[config.mk]
export PLATFORM = ihp-sg13g2
export DESIGN_NAME = uart_tx_ctrl_flat
export DESIGN_NICKNAME = d
export VERILOG_FILES = /design/src/rtl/uart_tx_pkg.sv /design/src/rtl/uart_tx_ctrl_if.sv /design/src/rtl/uart_tx_serializer.sv /design/src/rtl/uart_tx_ctrl.sv /design/src/flat_wrapper.sv
export SDC_FILE = /design/constraint.sdc
export NUM_CORES = 1
export LEC_CHECK = 0
export ABC_CLOCK_PERIOD_IN_PS = 1700
export CAP_MARGIN = 10
export CORE_AREA = 18 18 81 84
export DETAILED_ROUTE_END_ITERATION = 10
export DIE_AREA = 0 0 99 102
export DONT_BUFFER_PORTS = 1
export PLACE_DENSITY = 0.64
export SYNTH_ARGS = -nofsm -noshare
export SYNTH_HDL_FRONTEND = slang
export SYNTH_SLANG_ARGS = --single-unit
export TNS_END_PERCENT = 50
[constraint.sdc]
create_clock -name CLK -period 1.7 [get_ports CLK]
set_input_delay 0.17 -clock CLK [delete_from_list [all_inputs] [get_ports CLK]]
set_output_delay 0.17 -clock CLK [all_outputs]
set_load 0.05 [all_outputs]
[src/rtl/uart_tx_pkg.sv]
// Shared state encoding, parity-type constants and default payload width
// for the UART transmit controller.
package uart_tx_pkg;

    localparam int DATA_W_DEF = 8;

    typedef logic [2:0] tx_state_t;

    localparam tx_state_t ST_IDLE   = 3'd0;
    localparam tx_state_t ST_START  = 3'd1;
    localparam tx_state_t ST_DATA   = 3'd2;
    localparam tx_state_t ST_PARITY = 3'd3;
    localparam tx_state_t ST_STOP   = 3'd4;

    localparam logic EVEN_PAR = 1'b0;
    localparam logic ODD_PAR  = 1'b1;

endpackage

[src/rtl/uart_tx_ctrl_if.sv]
// Request/serial-line bundle between a byte source and uart_tx_ctrl.
interface uart_tx_ctrl_if
    import uart_tx_pkg::*;
#(
    parameter int DATA_W = DATA_W_DEF
);
    logic [DATA_W-1:0] P_DATA;
    logic              DATA_VALID;
    logic              PAR_EN;
    logic              PAR_TYP;
    logic              TX_OUT;
    logic              BUSY;
    logic              FRAME_DONE;

    modport master (
        output P_DATA, DATA_VALID, PAR_EN, PAR_TYP,
        input  TX_OUT, BUSY, FRAME_DONE
    );

    modport slave (
        input  P_DATA, DATA_VALID, PAR_EN, PAR_TYP,
        output TX_OUT, BUSY, FRAME_DONE
    );
endinterface

[src/rtl/uart_tx_serializer.sv]
// Payload shift register and bit counter; presents the current and next
// LSB so the controller can register the serial line one cycle ahead.
module uart_tx_serializer #(
    parameter int DATA_W = 8
) (
    input  logic              CLK,
    input  logic              RST,
    input  logic              load,
    input  logic [DATA_W-1:0] load_data,
    input  logic              enable,
    output logic              bit_cur,
    output logic              bit_nxt,
    output logic              done
);
    localparam int CNT_W = (DATA_W > 1) ? $clog2(DATA_W) : 1;
    localparam logic [CNT_W-1:0] CNT_LAST = CNT_W'(DATA_W - 1);

    logic [DATA_W-1:0] sh_q;
    logic [DATA_W-1:0] sh_nxt;
    logic [CNT_W-1:0]  cnt_q;

    assign sh_nxt = sh_q >> 1;

    always_ff @(posedge CLK) begin
        if (RST) begin
            sh_q  <= '0;
            cnt_q <= '0;
        end else if (load) begin
            sh_q  <= load_data;
            cnt_q <= '0;
        end else if (enable) begin
            // counter returns to zero on the cycle the controller leaves DATA
            if (done) begin
                cnt_q <= '0;
            end else begin
                sh_q  <= sh_nxt;
                cnt_q <= cnt_q + CNT_W'(1);
            end
        end
    end

    assign bit_cur = sh_q[0];
    assign bit_nxt = sh_nxt[0];
    assign done    = (cnt_q == CNT_LAST);

endmodule

[src/rtl/uart_tx_ctrl.sv]
// UART frame transmitter: start bit, LSB-first payload, optional parity, stop bit.
// Parity support is compiled in only when UART_TX_PARITY_EN is defined.
//
// state     | meaning
// ----------+-------------------------------------------------------
// ST_IDLE   | line at IDLE_LVL, waiting for DATA_VALID
// ST_START  | start bit (0)
// ST_DATA   | payload bits, LSB first, one per cycle
// ST_PARITY | parity over the captured byte (parity build only)
// ST_STOP   | stop bit at IDLE_LVL, FRAME_DONE pulses
module uart_tx_ctrl
    import uart_tx_pkg::*;
#(
    parameter int   DATA_W   = DATA_W_DEF,
    parameter logic IDLE_LVL = 1'b1
) (
    input  logic           CLK,
    input  logic           RST,
    uart_tx_ctrl_if.slave  bus
);
    tx_state_t state_q, state_d;
    logic      tx_q, tx_d;
    logic      busy_q, busy_d;
    logic      done_q, done_d;
    logic      accept;
    logic      ser_en, ser_bit, ser_bit_nxt, ser_done;

    assign accept = (state_q == ST_IDLE) && bus.DATA_VALID;

    uart_tx_serializer #(
        .DATA_W (DATA_W)
    ) u_ser (
        .CLK       (CLK),
        .RST       (RST),
        .load      (accept),
        .load_data (bus.P_DATA),
        .enable    (ser_en),
        .bit_cur   (ser_bit),
        .bit_nxt   (ser_bit_nxt),
        .done      (ser_done)
    );

`ifdef UART_TX_PARITY_EN
    logic [DATA_W-1:0] data_q;
    logic              par_en_q;
    logic              par_typ_q;
    logic              par_bit;

    always_ff @(posedge CLK) begin
        if (RST) begin
            data_q    <= '0;
            par_en_q  <= 1'b0;
            par_typ_q <= 1'b0;
        end else if (accept) begin
            data_q    <= bus.P_DATA;
            par_en_q  <= bus.PAR_EN;
            par_typ_q <= bus.PAR_TYP;
        end
    end

    assign par_bit = (par_typ_q == EVEN_PAR) ? ^data_q : ~^data_q;
`else
    logic unused_par_cfg;
    assign unused_par_cfg = bus.PAR_EN ^ bus.PAR_TYP;
`endif

    // outputs are registered from the next state so TX_OUT and BUSY stay aligned
    always_comb begin
        state_d = state_q;
        tx_d    = IDLE_LVL;
        busy_d  = 1'b1;
        done_d  = 1'b0;
        ser_en  = 1'b0;
        case (state_q)
            ST_IDLE: begin
                if (accept) begin
                    state_d = ST_START;
                    tx_d    = 1'b0;
                end else begin
                    busy_d = 1'b0;
                end
            end
            ST_START: begin
                state_d = ST_DATA;
                tx_d    = ser_bit;
            end
            ST_DATA: begin
                ser_en = 1'b1;
                if (!ser_done) begin
                    tx_d = ser_bit_nxt;
                end
`ifdef UART_TX_PARITY_EN
                else if (par_en_q) begin
                    state_d = ST_PARITY;
                    tx_d    = par_bit;
                end
`endif
                else begin
                    state_d = ST_STOP;
                    done_d  = 1'b1;
                end
            end
`ifdef UART_TX_PARITY_EN
            ST_PARITY: begin
                state_d = ST_STOP;
                done_d  = 1'b1;
            end
`endif
            ST_STOP: begin
                state_d = ST_IDLE;
                busy_d  = 1'b0;
            end
            default: begin
                state_d = ST_IDLE;
                busy_d  = 1'b0;
            end
        endcase
    end

    always_ff @(posedge CLK) begin
        if (RST) begin
            state_q <= ST_IDLE;
            tx_q    <= IDLE_LVL;
            busy_q  <= 1'b0;
            done_q  <= 1'b0;
        end else begin
            state_q <= state_d;
            tx_q    <= tx_d;
            busy_q  <= busy_d;
            done_q  <= done_d;
        end
    end

    assign bus.TX_OUT     = tx_q;
    assign bus.BUSY       = busy_q;
    assign bus.FRAME_DONE = done_q;

endmodule

[src/flat_wrapper.sv]
// flat-port wrapper written by rule: the top's interface ports become plain ports
module uart_tx_ctrl_flat import uart_tx_pkg::*;
#(
    parameter int   DATA_W   = DATA_W_DEF,
    parameter logic IDLE_LVL = 1'b1
)
  (CLK, RST, bus_P_DATA, bus_DATA_VALID, bus_PAR_EN, bus_PAR_TYP, bus_TX_OUT, bus_BUSY, bus_FRAME_DONE);
  uart_tx_ctrl_if #(.DATA_W(DATA_W)) bus_i ();
  input  logic CLK;
  input  logic RST;
  input wire logic [$bits(bus_i.P_DATA)-1:0] bus_P_DATA;
  input wire logic [$bits(bus_i.DATA_VALID)-1:0] bus_DATA_VALID;
  input wire logic [$bits(bus_i.PAR_EN)-1:0] bus_PAR_EN;
  input wire logic [$bits(bus_i.PAR_TYP)-1:0] bus_PAR_TYP;
  output wire logic [$bits(bus_i.TX_OUT)-1:0] bus_TX_OUT;
  output wire logic [$bits(bus_i.BUSY)-1:0] bus_BUSY;
  output wire logic [$bits(bus_i.FRAME_DONE)-1:0] bus_FRAME_DONE;
  assign bus_i.P_DATA = bus_P_DATA;
  assign bus_i.DATA_VALID = bus_DATA_VALID;
  assign bus_i.PAR_EN = bus_PAR_EN;
  assign bus_i.PAR_TYP = bus_PAR_TYP;
  assign bus_TX_OUT = bus_i.TX_OUT;
  assign bus_BUSY = bus_i.BUSY;
  assign bus_FRAME_DONE = bus_i.FRAME_DONE;
  uart_tx_ctrl #(.DATA_W(DATA_W), .IDLE_LVL(IDLE_LVL)) u_core (.CLK(CLK), .RST(RST), .bus(bus_i));
endmodule
; Yosys cells after proc, flatten, opt, wreduce, memory -nomap -nowiden
; Cells that the tools add are included.
[word_totals]
reg_bits = 17
latch_bits = 0
mem_bits_rw = 0
mem_bits_ro = 0
out_inout_bits = 3
mem_count = 0
[op_classes]
add_sub_neg = 1
mul = 0
n_div = 0
order_cmp = 0
eq_ne = 6
n_shift = 0
n_mux = 14
bitwise = 1
n_reduce_logical = 8
[ops]
columns = operator, n
row1 = $mux 8, 3
row2 = $mux 3, 3
row3 = $pmux 3 s3, 1
row4 = $ne 2x1->1 const B, 3
row5 = $reduce_or 2->1, 3
row6 = $mux 1, 5
row7 = $reduce_and 2->1, 2
row8 = $add 3x1->3 const B, 1
row9 = $eq 3x1->1 const B, 1
row10 = $eq 3x2->1 const B, 1
row11 = $eq 3x3->1 const B, 1
row12 = $logic_not 3->1, 1
row13 = $pmux 1 s3, 1
row14 = $pmux 1 s2, 1
row15 = $reduce_bool 2->1, 1
row16 = $logic_and 1x1->1, 1
row17 = $not 1->1, 1

; Longest topological paths before layout
; Gate-level depths: netlist (run 1).
[depth]
word_depth = 4
mapped_depth = 6
depth_no_buf = 4

; Cells and area by module
; Synthesis (run 1) repeated with hierarchy kept, for this count alone.
[hier_totals]
hier_cells = 93
area_unflattened_um2 = 1600.3
[modules_own_cells]
columns = mod, instances, cells_per_inst, area_each_um2
row1 = uart_tx_serializer, 1, 67, 1110.4
row2 = uart_tx_ctrl, 1, 26, 489.9

; Worst setup path after synthesis (run 1)
; Ideal clock, no wire load.
[synth_path]
path_kind = register to register
start = register u_core.state_q[0]
end = register u_core.u_ser.sh_q[1]
arrival_ps = 719
t_required_ps = 1562
path_slack_ps = 843
path_stages_with_launch = 6
n_path_buf = 1
period_less_slack_ps = 857
cell_sequence = dfrbpq_1 nor2_2 and3_1 buf_4 a21oi_1 a221oi_1
[synth_via]
elab_chain_cells = 4
elab_cells_between_ends = 8
cone_classes = 2 x eq/ne / 2 x mux / 4 x reduce/logical
[synth_rtl]
columns = element, line_no
row1 = from (decl), uart_tx_ctrl.sv:21  ; tx_state_t state_q, state_d;
row2 = from (signal assigned), uart_tx_ctrl.sv:127  ; state_q <= state_d;
row3 = $eq 3x2->1 / $logic_not 3->1 (equally long branches), "uart_tx_ctrl.sv:74, uart_tx_ctrl.sv:28"
row4 = $mux 1 / $logic_and 1x1->1 (equally long branches), "uart_tx_ctrl.sv:74, uart_tx_ctrl.sv:28"
row5 = $reduce_bool 2->1 (no source line) / $ne 2x1->1 (equally long branches), --
row6 = $reduce_and 2->1 (no source line), --
row7 = to (signal assigned), uart_tx_serializer.sv:29  ; sh_q <= load_data;
row8 = to (signal assigned), uart_tx_serializer.sv:36  ; sh_q <= sh_nxt;
row9 = to (decl), uart_tx_serializer.sv:18  ; logic [DATA_W-1:0] sh_q;
; Parallel ways exist; a longest one is shown, timed or not.
; A chain may end at the register's enable or synchronous reset.

; Final worst setup path (run 1)
[layout_path]
start = register u_core.state_q[0]
end = register u_core.u_ser.sh_q[6]
; Same word-level chain as after synthesis.

==> out/qor.csv, run 1 <==
stage,metric,value,unit
status,status,"complete, no violations",
worst_hold_path,hold_depth,1,
detailed_routing,num_vias,572,
cells_and_area,drive_gt1_share,8.74,%
floorplan,ios,16,
critical_path,cpPeakStageDelay,0.23,ns
placed_design,place_congestion,0.471,
critical_path,cp_data_required_time,1.75,ns
placed_design,hpwl,1.65,mm
power,p_leak,153,nW
global_routing,use_metal2,8.93,%
power,peakVddDrop,2940,uV
global_routing,grt_pass1_vias,561,
critical_path,timing.rr.end,u_core.u_ser.sh_q[6],
detailed_routing,firstDrtPassIters,2,
sta,relSlewSlack,84.5,%
worst_hold_path,min_to,u_core.u_ser.sh_q[7],
sta,fin_worst_hold_slack,0.0259,ns
cells_and_area,diodes,0,
critical_path,worstSetupPathType,reg2reg,
yosys,yosys_warnings,1,
flow_run,cap_violations,0,
floorplan,fp.dieW,99,um
clock_network,cts-resized-gates,0,
sta,drv_fanout,0,
clock_network,post-cts-setup-buffers,0,
global_routing,grt_max_degree,16,
yosys,synthCells,83,
sta,fin_skew,0.00688,ns
sta,fin_crit_sh,65.6,%
critical_path,path_cells,"nor2_2, and2_1, buf_1, a21oi_1, a221oi_1",
clock_network,cts.path.max_buffers,2,
sta,tightestPinTransition,0.389,ns
detailed_routing,drt-total-wl,2.20,mm
clock_network,cts.sinks,17,
sta,post-route-min-period,1.12,ns
clock_network,clkTransAtPathRegs,0.06,ns
sta,timing.setup.tns,0,ns
critical_path,startpoint_type,flip-flop,
clock_network,clk_latency,0.19,ns
yosys,synth-seq-area-share,55.7,%
critical_path,crit_fanout,8,
yosys,synth_cell_types,23,
critical_path,path_buf_inv,1,
placed_design,io_buffer_count,0,
detailed_routing,drt_iter0_markers,26,
worst_hold_path,hold_start,RST,
power,p_per_area,491,nW/um^2
power,power,0.785,mW
cells_and_area,area_growth_syn_to_layout,7.04,%
global_routing,grt.busiest_layer,Metal2,
detailed_routing,dr_wl_metal3,1.01,mm
critical_path,crit_family,simple AND/OR/NAND/NOR gates,
yosys,netlist_area,1500,sq um
floorplan,die_h,102,um
critical_path,worstPathArrival,1.16,ns
sta,drv_slew,0,
clock_network,cts_tree,built,
critical_path,rr_startpoint,u_core.state_q[0],
critical_path,slowest_stage,dfrbpq_1,
critical_path,reg2reg_slack,0.58,ns
detailed_routing,final_antenna_net_count,0,
sta,hold_viol_final,0,
detailed_routing,avgRoutedWirePerCell,21.4,um
cells_and_area,nets,115,
detailed_routing,wl_metal2,1.19,mm
global_routing,grt.total_usage,3.50,%
floorplan,taps,0,
floorplan,floorplan.initialDensity,37.3,%
detailed_routing,wl_metal4,3,um
clock_network,cts-root-buf,buf_2,
yosys,syn_avg_cell_area,18.0,sq um
global_routing,antenna_found_initial,0,
clock_network,htree_levels,2,
floorplan,num_rows,17,
yosys,yosysTopAreaCell,dfrbpq_1,
global_routing,grt_overflow_total,0,
yosys,synthTopCellsByArea,"dfrbpq_1 56%, a21oi_1 5.5%, nand3_1 4.9%",
detailed_routing,vias_per_cell,5.55,
clock_network,cts_made_buffers,5,
critical_path,cp-end-kind,flip-flop,
yosys,synth-seq-cells,17,
global_routing,gr-usage-metal3,5.43,%
clock_network,hold_buffers,0,
critical_path,ff2ff_path_depth,5,
floorplan,coreArea,4010,sq um
sta,setup_viol,0,
detailed_routing,route.detailed.drc,0,
worst_hold_path,hold_class,in2reg,
sta,rsz0062_at_grt,false,
floorplan,dieArea,10100,sq um
yosys,synth_top_cell_area_share,55.7,%
sta,clock.fmax,897,MHz
global_routing,grtUsagemetal4,0,%
global_routing,grt_pass1_wl,3.56,mm
area by class of cell:
type | count | area [sq um]
fill | 261 | 2410
sequential | 17 | 833
multi-input combinational | 56 | 552
tie | 17 | 123
clock buffer | 5 | 45.4
clock inverter | 3 | 16.3
inverter | 3 | 16.3
timing repair buffer | 2 | 14.5
sequential cells by signal, indices dropped and copies added, names as in the netlist:
signal / flops
u_core.u_ser.sh_q: 8
u_core.state_q: 3
u_core.u_ser.cnt_q: 3
u_core.bus.BUSY: 1
u_core.bus.FRAME_DONE: 1
u_core.bus.TX_OUT: 1
cells in the mapped netlist:
cell,count
buf_2,2
nor2b_1,3
a22oi_1,4
inv_1,3
a21oi_1,9
or2_1,1
nand2_1,5
nand2_2,3
buf_1,1
nor3_1,7
o21ai_1,1
and2_1,2
buf_4,1
and3_1,1
nand3_1,8
xor2_1,3
nor2_2,1
buf_8,2
nand4_1,1
tiehi,1
a221oi_1,4
nor2_1,3
dfrbpq_1,17
per-stage QoR:
stage / setup slack, ns / instances / util, % / area [sq um]
finish: 0.585 / 103 / 39.9 / 1600
global route: 0.488 / 103 / 39.9 / 1600
CTS: 0.586 / 103 / 39.9 / 1600
detailed placement: 0.606 / 95 / 38.4 / 1540
global placement: 0.642 / 95 / 38.4 / 1540
floorplan: 0.843 / 99 / - / 1610
kinds of logic (layout without fill, tap and decap cells):
family / after synthesis / after routing / share of synthesized area (%)
simple gates: 35 / 35 / 21.1
compound gates: 18 / 18 / 12.9
flops: 17 / 17 / 55.7
buf+inv: 9 / 13 / 6.92
xor+xnor: 3 / 3 / 2.91
other cells: 1 / 17 / 0.485
power breakdown:
| group | switching (mW) | total [mW] | internal [mW] |
|---|---|---|---|
| clock | 0.0883 | 0.152 | 0.0636 |
| combinational | 0.0328 | 0.0508 | 0.0180 |
| sequential | 0.0165 | 0.582 | 0.566 |
cells in the final DEF (no fill, tap or decap):
| cell | count |
|---|---|
| nand2_1 | 5 |
| nor2b_1 | 3 |
| and3_1 | 1 |
| dfrbpq_1 | 17 |
| a22oi_1 | 4 |
| buf_2 | 5 |
| xor2_1 | 3 |
| tiehi | 17 |
| nor2_1 | 3 |
| and2_1 | 2 |
| buf_1 | 2 |
| inv_1 | 6 |
| nor2_2 | 1 |
| o21ai_1 | 1 |
| a221oi_1 | 4 |
| nor3_1 | 7 |
| nand4_1 | 1 |
| nand3_1 | 8 |
| a21oi_1 | 9 |
| nand2_2 | 3 |
| or2_1 | 1 |
per-layer routing:
layer   up-vias  share of wire [%]
Metal2      246                 54
Metal5        -                  0
Metal1      324                  -
Metal4        0               0.14
Metal3        2                 46
how the worst max path moves through the flow:
stage                     startpoint                   end  slack [ns]  cells past startpoint
4_1_cts            u_core.state_q[0]  u_core.u_ser.sh_q[6]        0.59                      5
2_1_floorplan      u_core.state_q[0]  u_core.u_ser.sh_q[1]        0.84                      5
3_5_place_dp   u_core.u_ser.cnt_q[0]  u_core.u_ser.sh_q[3]        0.61                      4
6_report           u_core.state_q[0]  u_core.u_ser.sh_q[6]        0.58                      5
3_3_place_gp       u_core.state_q[0]  u_core.u_ser.sh_q[3]        0.64                      5
5_1_grt            u_core.state_q[0]  u_core.u_ser.sh_q[6]        0.49                      5
Power figures use the tool's default switching activity.
==> inputs of run 2 (changes only) <==
ABC_CLOCK_PERIOD_IN_PS = 1000   (was 1700)
PLACE_DENSITY = 0.66   (was 0.64)
clock period = 1 ns   (was 1.7 ns; I/O delays follow)
==> out/qor.csv, run 2 (synthesis gave the netlist of run 1 again) <==
stage,metric,value,unit,change
status,status,"complete, but fails checks",,
status,failed_checks,hold timing,,
cells_and_area,mostFrequentLayoutCell,tiehi,,
placed_design,place_congestion,0.470,,-0.23%
power,peakVddDrop,2860,uV,-2.7%
critical_path,crit_top_cell,nand3_1,,
cells_and_area,top_register,u_core.u_ser.sh_q,,
detailed_routing,route.detailed.drc,0,,unchanged
sta,hold_viol_final,14,,+14
sta,fin_worst_hold_slack,-0.0395,ns,-0.0654 ns
global_routing,grt_max_degree,16,,unchanged
critical_path,crit_family,simple AND/OR/NAND/NOR gates,,
global_routing,antenna_found_initial,0,,unchanged
placed_design,hpwl,1.72,mm,+4.1%
global_routing,grt_pass1_vias,642,,+14%
worst_hold_path,hold_start,RST,,
critical_path,path_cells,"nand3_1, nand3_1, buf_4, nand2_2, a221oi_1",,
floorplan,coreArea,4010,sq um,unchanged
floorplan,ios,16,,unchanged
placed_design,io_buffer_count,0,,unchanged
sta,layout_setup_ws,0.110,ns,-0.475 ns
sta,timing.setup.tns,0,ns,unchanged
clock_network,clk_latency,0.19,ns,about the same
cells_and_area,reg.largest.list,"u_core.u_ser.sh_q x8, u_core.state_q x3, u_core.u_ser.cnt_q x3",,
detailed_routing,drt_iter0_markers,39,,+50%
cells_and_area,diodes,0,,unchanged
clock_network,clkTransAtPathRegs,0.06,ns,about the same
clock_network,cts.path.max_buffers,2,,unchanged
detailed_routing,vias_per_cell,5.57,,+0.28%
placed_design,place_ws,0.0248,ns,-0.581 ns
flow_run,cap_violations,0,,unchanged
critical_path,ff2ff_path_depth,5,,unchanged
critical_path,cp-end-kind,flip-flop,,
critical_path,crit_fanout,8,,unchanged
sta,rsz0062_at_grt,false,,
critical_path,worstPathArrival,0.94,ns,-0.22 ns
critical_path,reg2reg_slack,0.11,ns,-0.47 ns
cells_and_area,area_growth_syn_to_layout,10.7,%,
critical_path,path_depth,5,,unchanged
critical_path,startpoint_type,flip-flop,,
detailed_routing,num_vias,607,,+6.1%
global_routing,grt_overflow_total,0,,unchanged
sta,tightestPinTransition,0.216,ns,-0.174 ns
floorplan,fp.dieW,99,um,unchanged
sta,post-route-min-period,0.890,ns,-0.225 ns
detailed_routing,firstDrtPassIters,4,,+2
critical_path,cp_data_required_time,1.05,ns,-0.70 ns
clock_network,cts_tree,built,,
global_routing,grt.total_usage,3.64,%,+0.14 points
cells_and_area,fillerInstances,254,,-2.7%
critical_path,timing.rr.end,u_core.u_ser.sh_q[6],,
sta,drv_slew,0,,unchanged
critical_path,rr_startpoint,u_core.u_ser.cnt_q[0],,
cells_and_area,largest_reg_flops,8,,unchanged
floorplan,die_h,102,um,unchanged
clock_network,cts_made_buffers,5,,unchanged
floorplan,taps,0,,unchanged
power,p_per_area,816,nW/um^2,+66%
clock_network,cts-root-buf,buf_2,,
floorplan,dieArea,10100,sq um,unchanged
detailed_routing,avgRoutedWirePerCell,20.7,um,-3.0%
detailed_routing,drt-total-wl,2.26,mm,+2.7%
cells_and_area,nets,121,,+5.2%
floorplan,floorplan.initialDensity,37.3,%,unchanged
worst_hold_path,min_to,u_core.u_ser.sh_q[7],,
sta,fin_crit_sh,89.0,%,+23 points
sta,drv_fanout,0,,unchanged
worst_hold_path,hold_class,in2reg,,
critical_path,slowest_stage,dfrbpq_1,,
power,p_leak,151,nW,-1.6%
clock_network,cts.sinks,17,,unchanged
global_routing,grt_pass1_wl,3.90,mm,+9.3%
cells_and_area,drive_gt1_share,11.9,%,+3.2 points
cells_and_area,seqCellArea,835,sq um,+0.22%
sta,clock.fmax,1120,MHz,+25%
sta,relSlewSlack,91.4,%,+6.9 points
critical_path,worstSetupPathType,reg2reg,,
cells_and_area,final_cell_mix,"17 x tiehi, 16 x dfrbpq_1, 9 x a21oi_1",,
sta,fin_skew,0.00589,ns,-0.000993 ns
critical_path,path_buf_inv,1,,unchanged
detailed_routing,final_antenna_net_count,0,,unchanged
critical_path,cpPeakStageDelay,0.23,ns,about the same
cells_and_area,multi_input_area,553,sq um,+0.33%
clock_network,htree_levels,2,,unchanged
worst_hold_path,hold_depth,1,,unchanged
floorplan,num_rows,17,,unchanged
sta,setup_viol,0,,unchanged
[run 2: worst max path at each step]
stage / start / to
2_1_floorplan: u_core.state_q[0] / u_core.u_ser.sh_q[1]
3_3_place_gp: u_core.state_q[1] / u_core.u_ser.sh_q[7]
3_5_place_dp: u_core.state_q[1] / u_core.u_ser.sh_q[7]
4_1_cts: u_core.state_q[1] / u_core.u_ser.sh_q[5]
5_1_grt: u_core.u_ser.cnt_q[0] / u_core.u_ser.sh_q[5]
6_report: u_core.u_ser.cnt_q[0] / u_core.u_ser.sh_q[6]
[run 2: area by class of cell]
class | instances | area share, %
clock buffer | 5 | 2.74
clock inverter | 3 | 0.987
inverter | 3 | 0.987
multi-input combinational | 56 | 33.4
sequential | 17 | 50.4
tie | 17 | 7.46
timing repair buffer | 8 | 3.95
[run 2: power by group]
group | total [mW] | switching [mW] | internal [mW]
Clock | 0.265 | 0.157 | 0.108
Sequential | 0.991 | 0.0286 | 0.962
Combinational | 0.0942 | 0.0562 | 0.0379
Total | 1.35 | 0.241 | 1.11
[run 2: repair_timing]
item,in CTS,in global routing
setup endpoints to repair,0,11
gates resized for setup,0,3
setup buffers,0,1
endpoints found under the hold margin,14,14
[run 2: metrics by stage]
step / power [mW] / instance area (sq um) / instances / utilization, %
CTS: 1.35 / 1640 / 108 / 40.8
global placement: 1.09 / 1570 / 100 / 39.3
global route: 1.41 / 1650 / 109 / 41.3
finish: 1.35 / 1650 / 109 / 41.3
floorplan: 1.09 / 1610 / 99 / -
detailed placement: 1.09 / 1570 / 100 / 39.3
[run 2: metal layers]
layer   share of wire (%)  track usage, %  up-vias  wire [um]
Metal1                  -               -      336          -
Metal2                 57            9.59      266       1280
Metal3                 43            5.39        5        967
Metal4               0.40               0        0          9
Metal5                  0               0        -          0
==> inputs of run 3 (changes only) <==
ABC_CLOCK_PERIOD_IN_PS = 900   (was 1000)
HOLD_SLACK_MARGIN = 0.02   (was unset)
PLACE_DENSITY = 0.64   (was 0.66)
clock period = 0.9 ns   (was 1 ns; I/O delays follow)
==> out/qor.csv, run 3 (synthesis gave the netlist of run 1 again) <==
stage,metric,value,unit,change
status,status,"complete, no violations",,
flow_run,cap_violations,0,,unchanged
floorplan,coreArea,4010,sq um,unchanged
critical_path,startpoint_type,flip-flop,,
power,seqPwrFrac,71.8,%,-1.6 points
clock_network,cts.sinks,17,,unchanged
cells_and_area,fillerInstances,242,,-4.7%
sta,fin_skew,0.00590,ns,+0.00000964 ns
floorplan,ios,16,,unchanged
power,netSwitchingFraction,17.8,%,-0.067 points
global_routing,grt.total_usage,3.71,%,+0.073 points
sta,relSlewSlack,91.4,%,about the same
sta,drv_fanout,0,,unchanged
detailed_routing,wl_metal4,30,um,+230%
critical_path,crit_start,u_core.state_q[2],,
detailed_routing,final_antenna_net_count,0,,unchanged
worst_hold_path,hold_class,in2reg,,
cells_and_area,largest_reg_flops,8,,unchanged
critical_path,cp-end-kind,flip-flop,,
clock_network,cts_tree,built,,
sta,tightestPinTransition,0.217,ns,+0.000805 ns
sta,rsz0062_at_grt,true,,
placed_design,place_congestion,0.471,,+0.28%
sta,hold_viol_final,0,,-14
floorplan,die_h,102,um,unchanged
critical_path,rr_startpoint,u_core.state_q[2],,
cells_and_area,area_growth_syn_to_layout,22.0,%,
sta,clock.fmax,1190,MHz,+6.2%
sta,setup_viol,0,,unchanged
detailed_routing,vias_per_cell,5.36,,-3.7%
power,internal_power,1.26,mW,+14%
placed_design,hpwl,1.76,mm,+2.3%
placed_design,placed_cell_area,1640,sq um,+4.4%
cells_and_area,reg.largest.list,"u_core.u_ser.sh_q x8, u_core.state_q x3, u_core.u_ser.cnt_q x3",,
power,p_leak,144,nW,-4.7%
floorplan,num_rows,17,,unchanged
clock_network,cts_made_buffers,5,,unchanged
cells_and_area,drive_gt1_share,15.7,%,+3.8 points
floorplan,taps,0,,unchanged
critical_path,worstPathArrival,0.89,ns,-0.05 ns
placed_design,io_buffer_count,0,,unchanged
global_routing,grt_overflow_total,0,,unchanged
critical_path,cp_data_required_time,0.95,ns,-0.10 ns
sta,fin_crit_sh,93.1,%,+4.1 points
floorplan,fp.dieW,99,um,unchanged
sta,fin_worst_hold_slack,0.0542,ns,+0.0937 ns
cells_and_area,diodes,0,,unchanged
critical_path,timing.rr.end,u_core.u_ser.sh_q[6],,
cells_and_area,final_cell_mix,"17 x tiehi, 13 x dfrbpq_1, 12 x buf_1",,
cells_and_area,final_area,1820,sq um,+10%
clock_network,htree_levels,2,,unchanged
cells_and_area,top_register,u_core.u_ser.sh_q,,
critical_path,reg2reg_slack,0.06,ns,-0.05 ns
sta,post-route-min-period,0.838,ns,-0.0519 ns
detailed_routing,drt-total-wl,2.36,mm,+4.3%
cells_and_area,seqCellArea,840,sq um,+0.65%
power,power_frac_clock,18.8,%,-0.8 points
global_routing,grt_max_degree,15,,-1
detailed_routing,num_vias,649,,+6.9%
cells_and_area,nets,133,,+9.9%
detailed_routing,wl_metal2,1.32,mm,+2.6%
clock_network,cts.path.max_buffers,2,,unchanged
critical_path,crit_end,u_core.u_ser.sh_q[6],,
detailed_routing,firstDrtPassIters,4,,unchanged
detailed_routing,top_layer,Metal4,,
clock_network,clk_latency,0.19,ns,about the same
detailed_routing,avgRoutedWirePerCell,19.5,um,-6.0%
global_routing,antenna_found_initial,0,,unchanged
detailed_routing,route.detailed.drc,0,,unchanged
power,peakVddDrop,3610,uV,+26%
cells_and_area,fin_util,45.5,%,+4.2 points
floorplan,dieArea,10100,sq um,unchanged
sta,timing.setup.tns,0,ns,unchanged
power,p_per_area,840,nW/um^2,+3.0%
global_routing,grt_pass1_vias,675,,+5.1%
cells_and_area,mostFrequentLayoutCell,tiehi,,
power,switching_power,0.273,mW,+13%
detailed_routing,dr_wl_metal3,1.01,mm,+4.4%
critical_path,worstSetupPathType,reg2reg,,
cells_and_area,multi_input_area,557,sq um,+0.66%
floorplan,floorplan.initialDensity,37.3,%,unchanged
sta,drv_slew,0,,unchanged
critical_path,ff2ff_path_depth,4,,-1
power,comb_power_share,9.4,%,+2.4 points
clock_network,clkTransAtPathRegs,0.05,ns,about the same
critical_path,crit_fanout,7,,-1
global_routing,grt_pass1_wl,3.96,mm,+1.7%
clock_network,cts-root-buf,buf_2,,
detailed_routing,drt_iter0_markers,54,,+38%
## run 3: cell count changes in the layout (fill, tap and decap cells not counted), moves of 2 or more
cell           change
buf_1              +5
buf_8              +2
dfrbpq_1           -3
dfrbpq_2           +3
dlygate4sd3_1      +5
## run 3: power groups by stage
stage	clock (mW)	combinational [mW]	sequential [mW]
after floorplan	0	0.101	1.11
after global placement	0	0.116	1.11
after detailed placement	0	0.118	1.11
after CTS	0.301	0.136	1.10
after global routing	0.339	0.161	1.10
final	0.289	0.143	1.10
## run 3: area by class of cell
type                    count  share of cell area (%)
clock inverters             3                   0.896
clock buffers               5                    2.49
multi-input cells          56                    30.5
repair buffers             20                    12.3
flip-flops and latches     17                    46.1
inverters                   3                   0.896
tie cells                  17                    6.77
## run 3: through the flow
stage / total power [mW] / setup WS, ns / std cells
3_3_place_gp: 1.23 / 0.0343 / 105
4_1_cts: 1.53 / 0.0137 / 117
6_report: 1.53 / 0.0623 / 121
2_1_floorplan: 1.21 / 0.0428 / 99
5_1_grt: 1.60 / -0.0145 / 121
3_5_place_dp: 1.23 / 0.0115 / 105
## run 3: worst min-delay path by stage
stage          slack (ns)     startpoint  cells after the start                   end
5_1_grt              0.04            RST                      2     u_core.state_q[1]
4_1_cts              0.02  bus_P_DATA[6]                      2  u_core.u_ser.sh_q[6]
2_1_floorplan        0.15            RST                      1     u_core.state_q[2]
3_5_place_dp         0.15            RST                      1  u_core.u_ser.sh_q[2]
3_3_place_gp         0.15            RST                      1  u_core.u_ser.sh_q[2]
6_report             0.05            RST                      2     u_core.state_q[1]
## run 3: timing repair
item                                   CTS  global route
endpoints found under the hold margin   14             1
hold buffers                             4             1
cloned                                   0             0
resized for setup                        1             7
pin swaps                                0             7
setup buffers                            0             1
setup endpoints to repair                2            11
## run 3: critical path, stage by stage, from the launching register on
cell and delay, ns:
dfrbpq_2 0.20, nor2_2 0.08, and3_2 0.20, a21oi_1 0.09, a221oi_1 0.14
## run 3: metal layers
metal	up-vias	global-route usage, %
Metal1	362	-
Metal2	279	9.26
Metal3	8	5.91
Metal4	0	0
Metal5	-	0
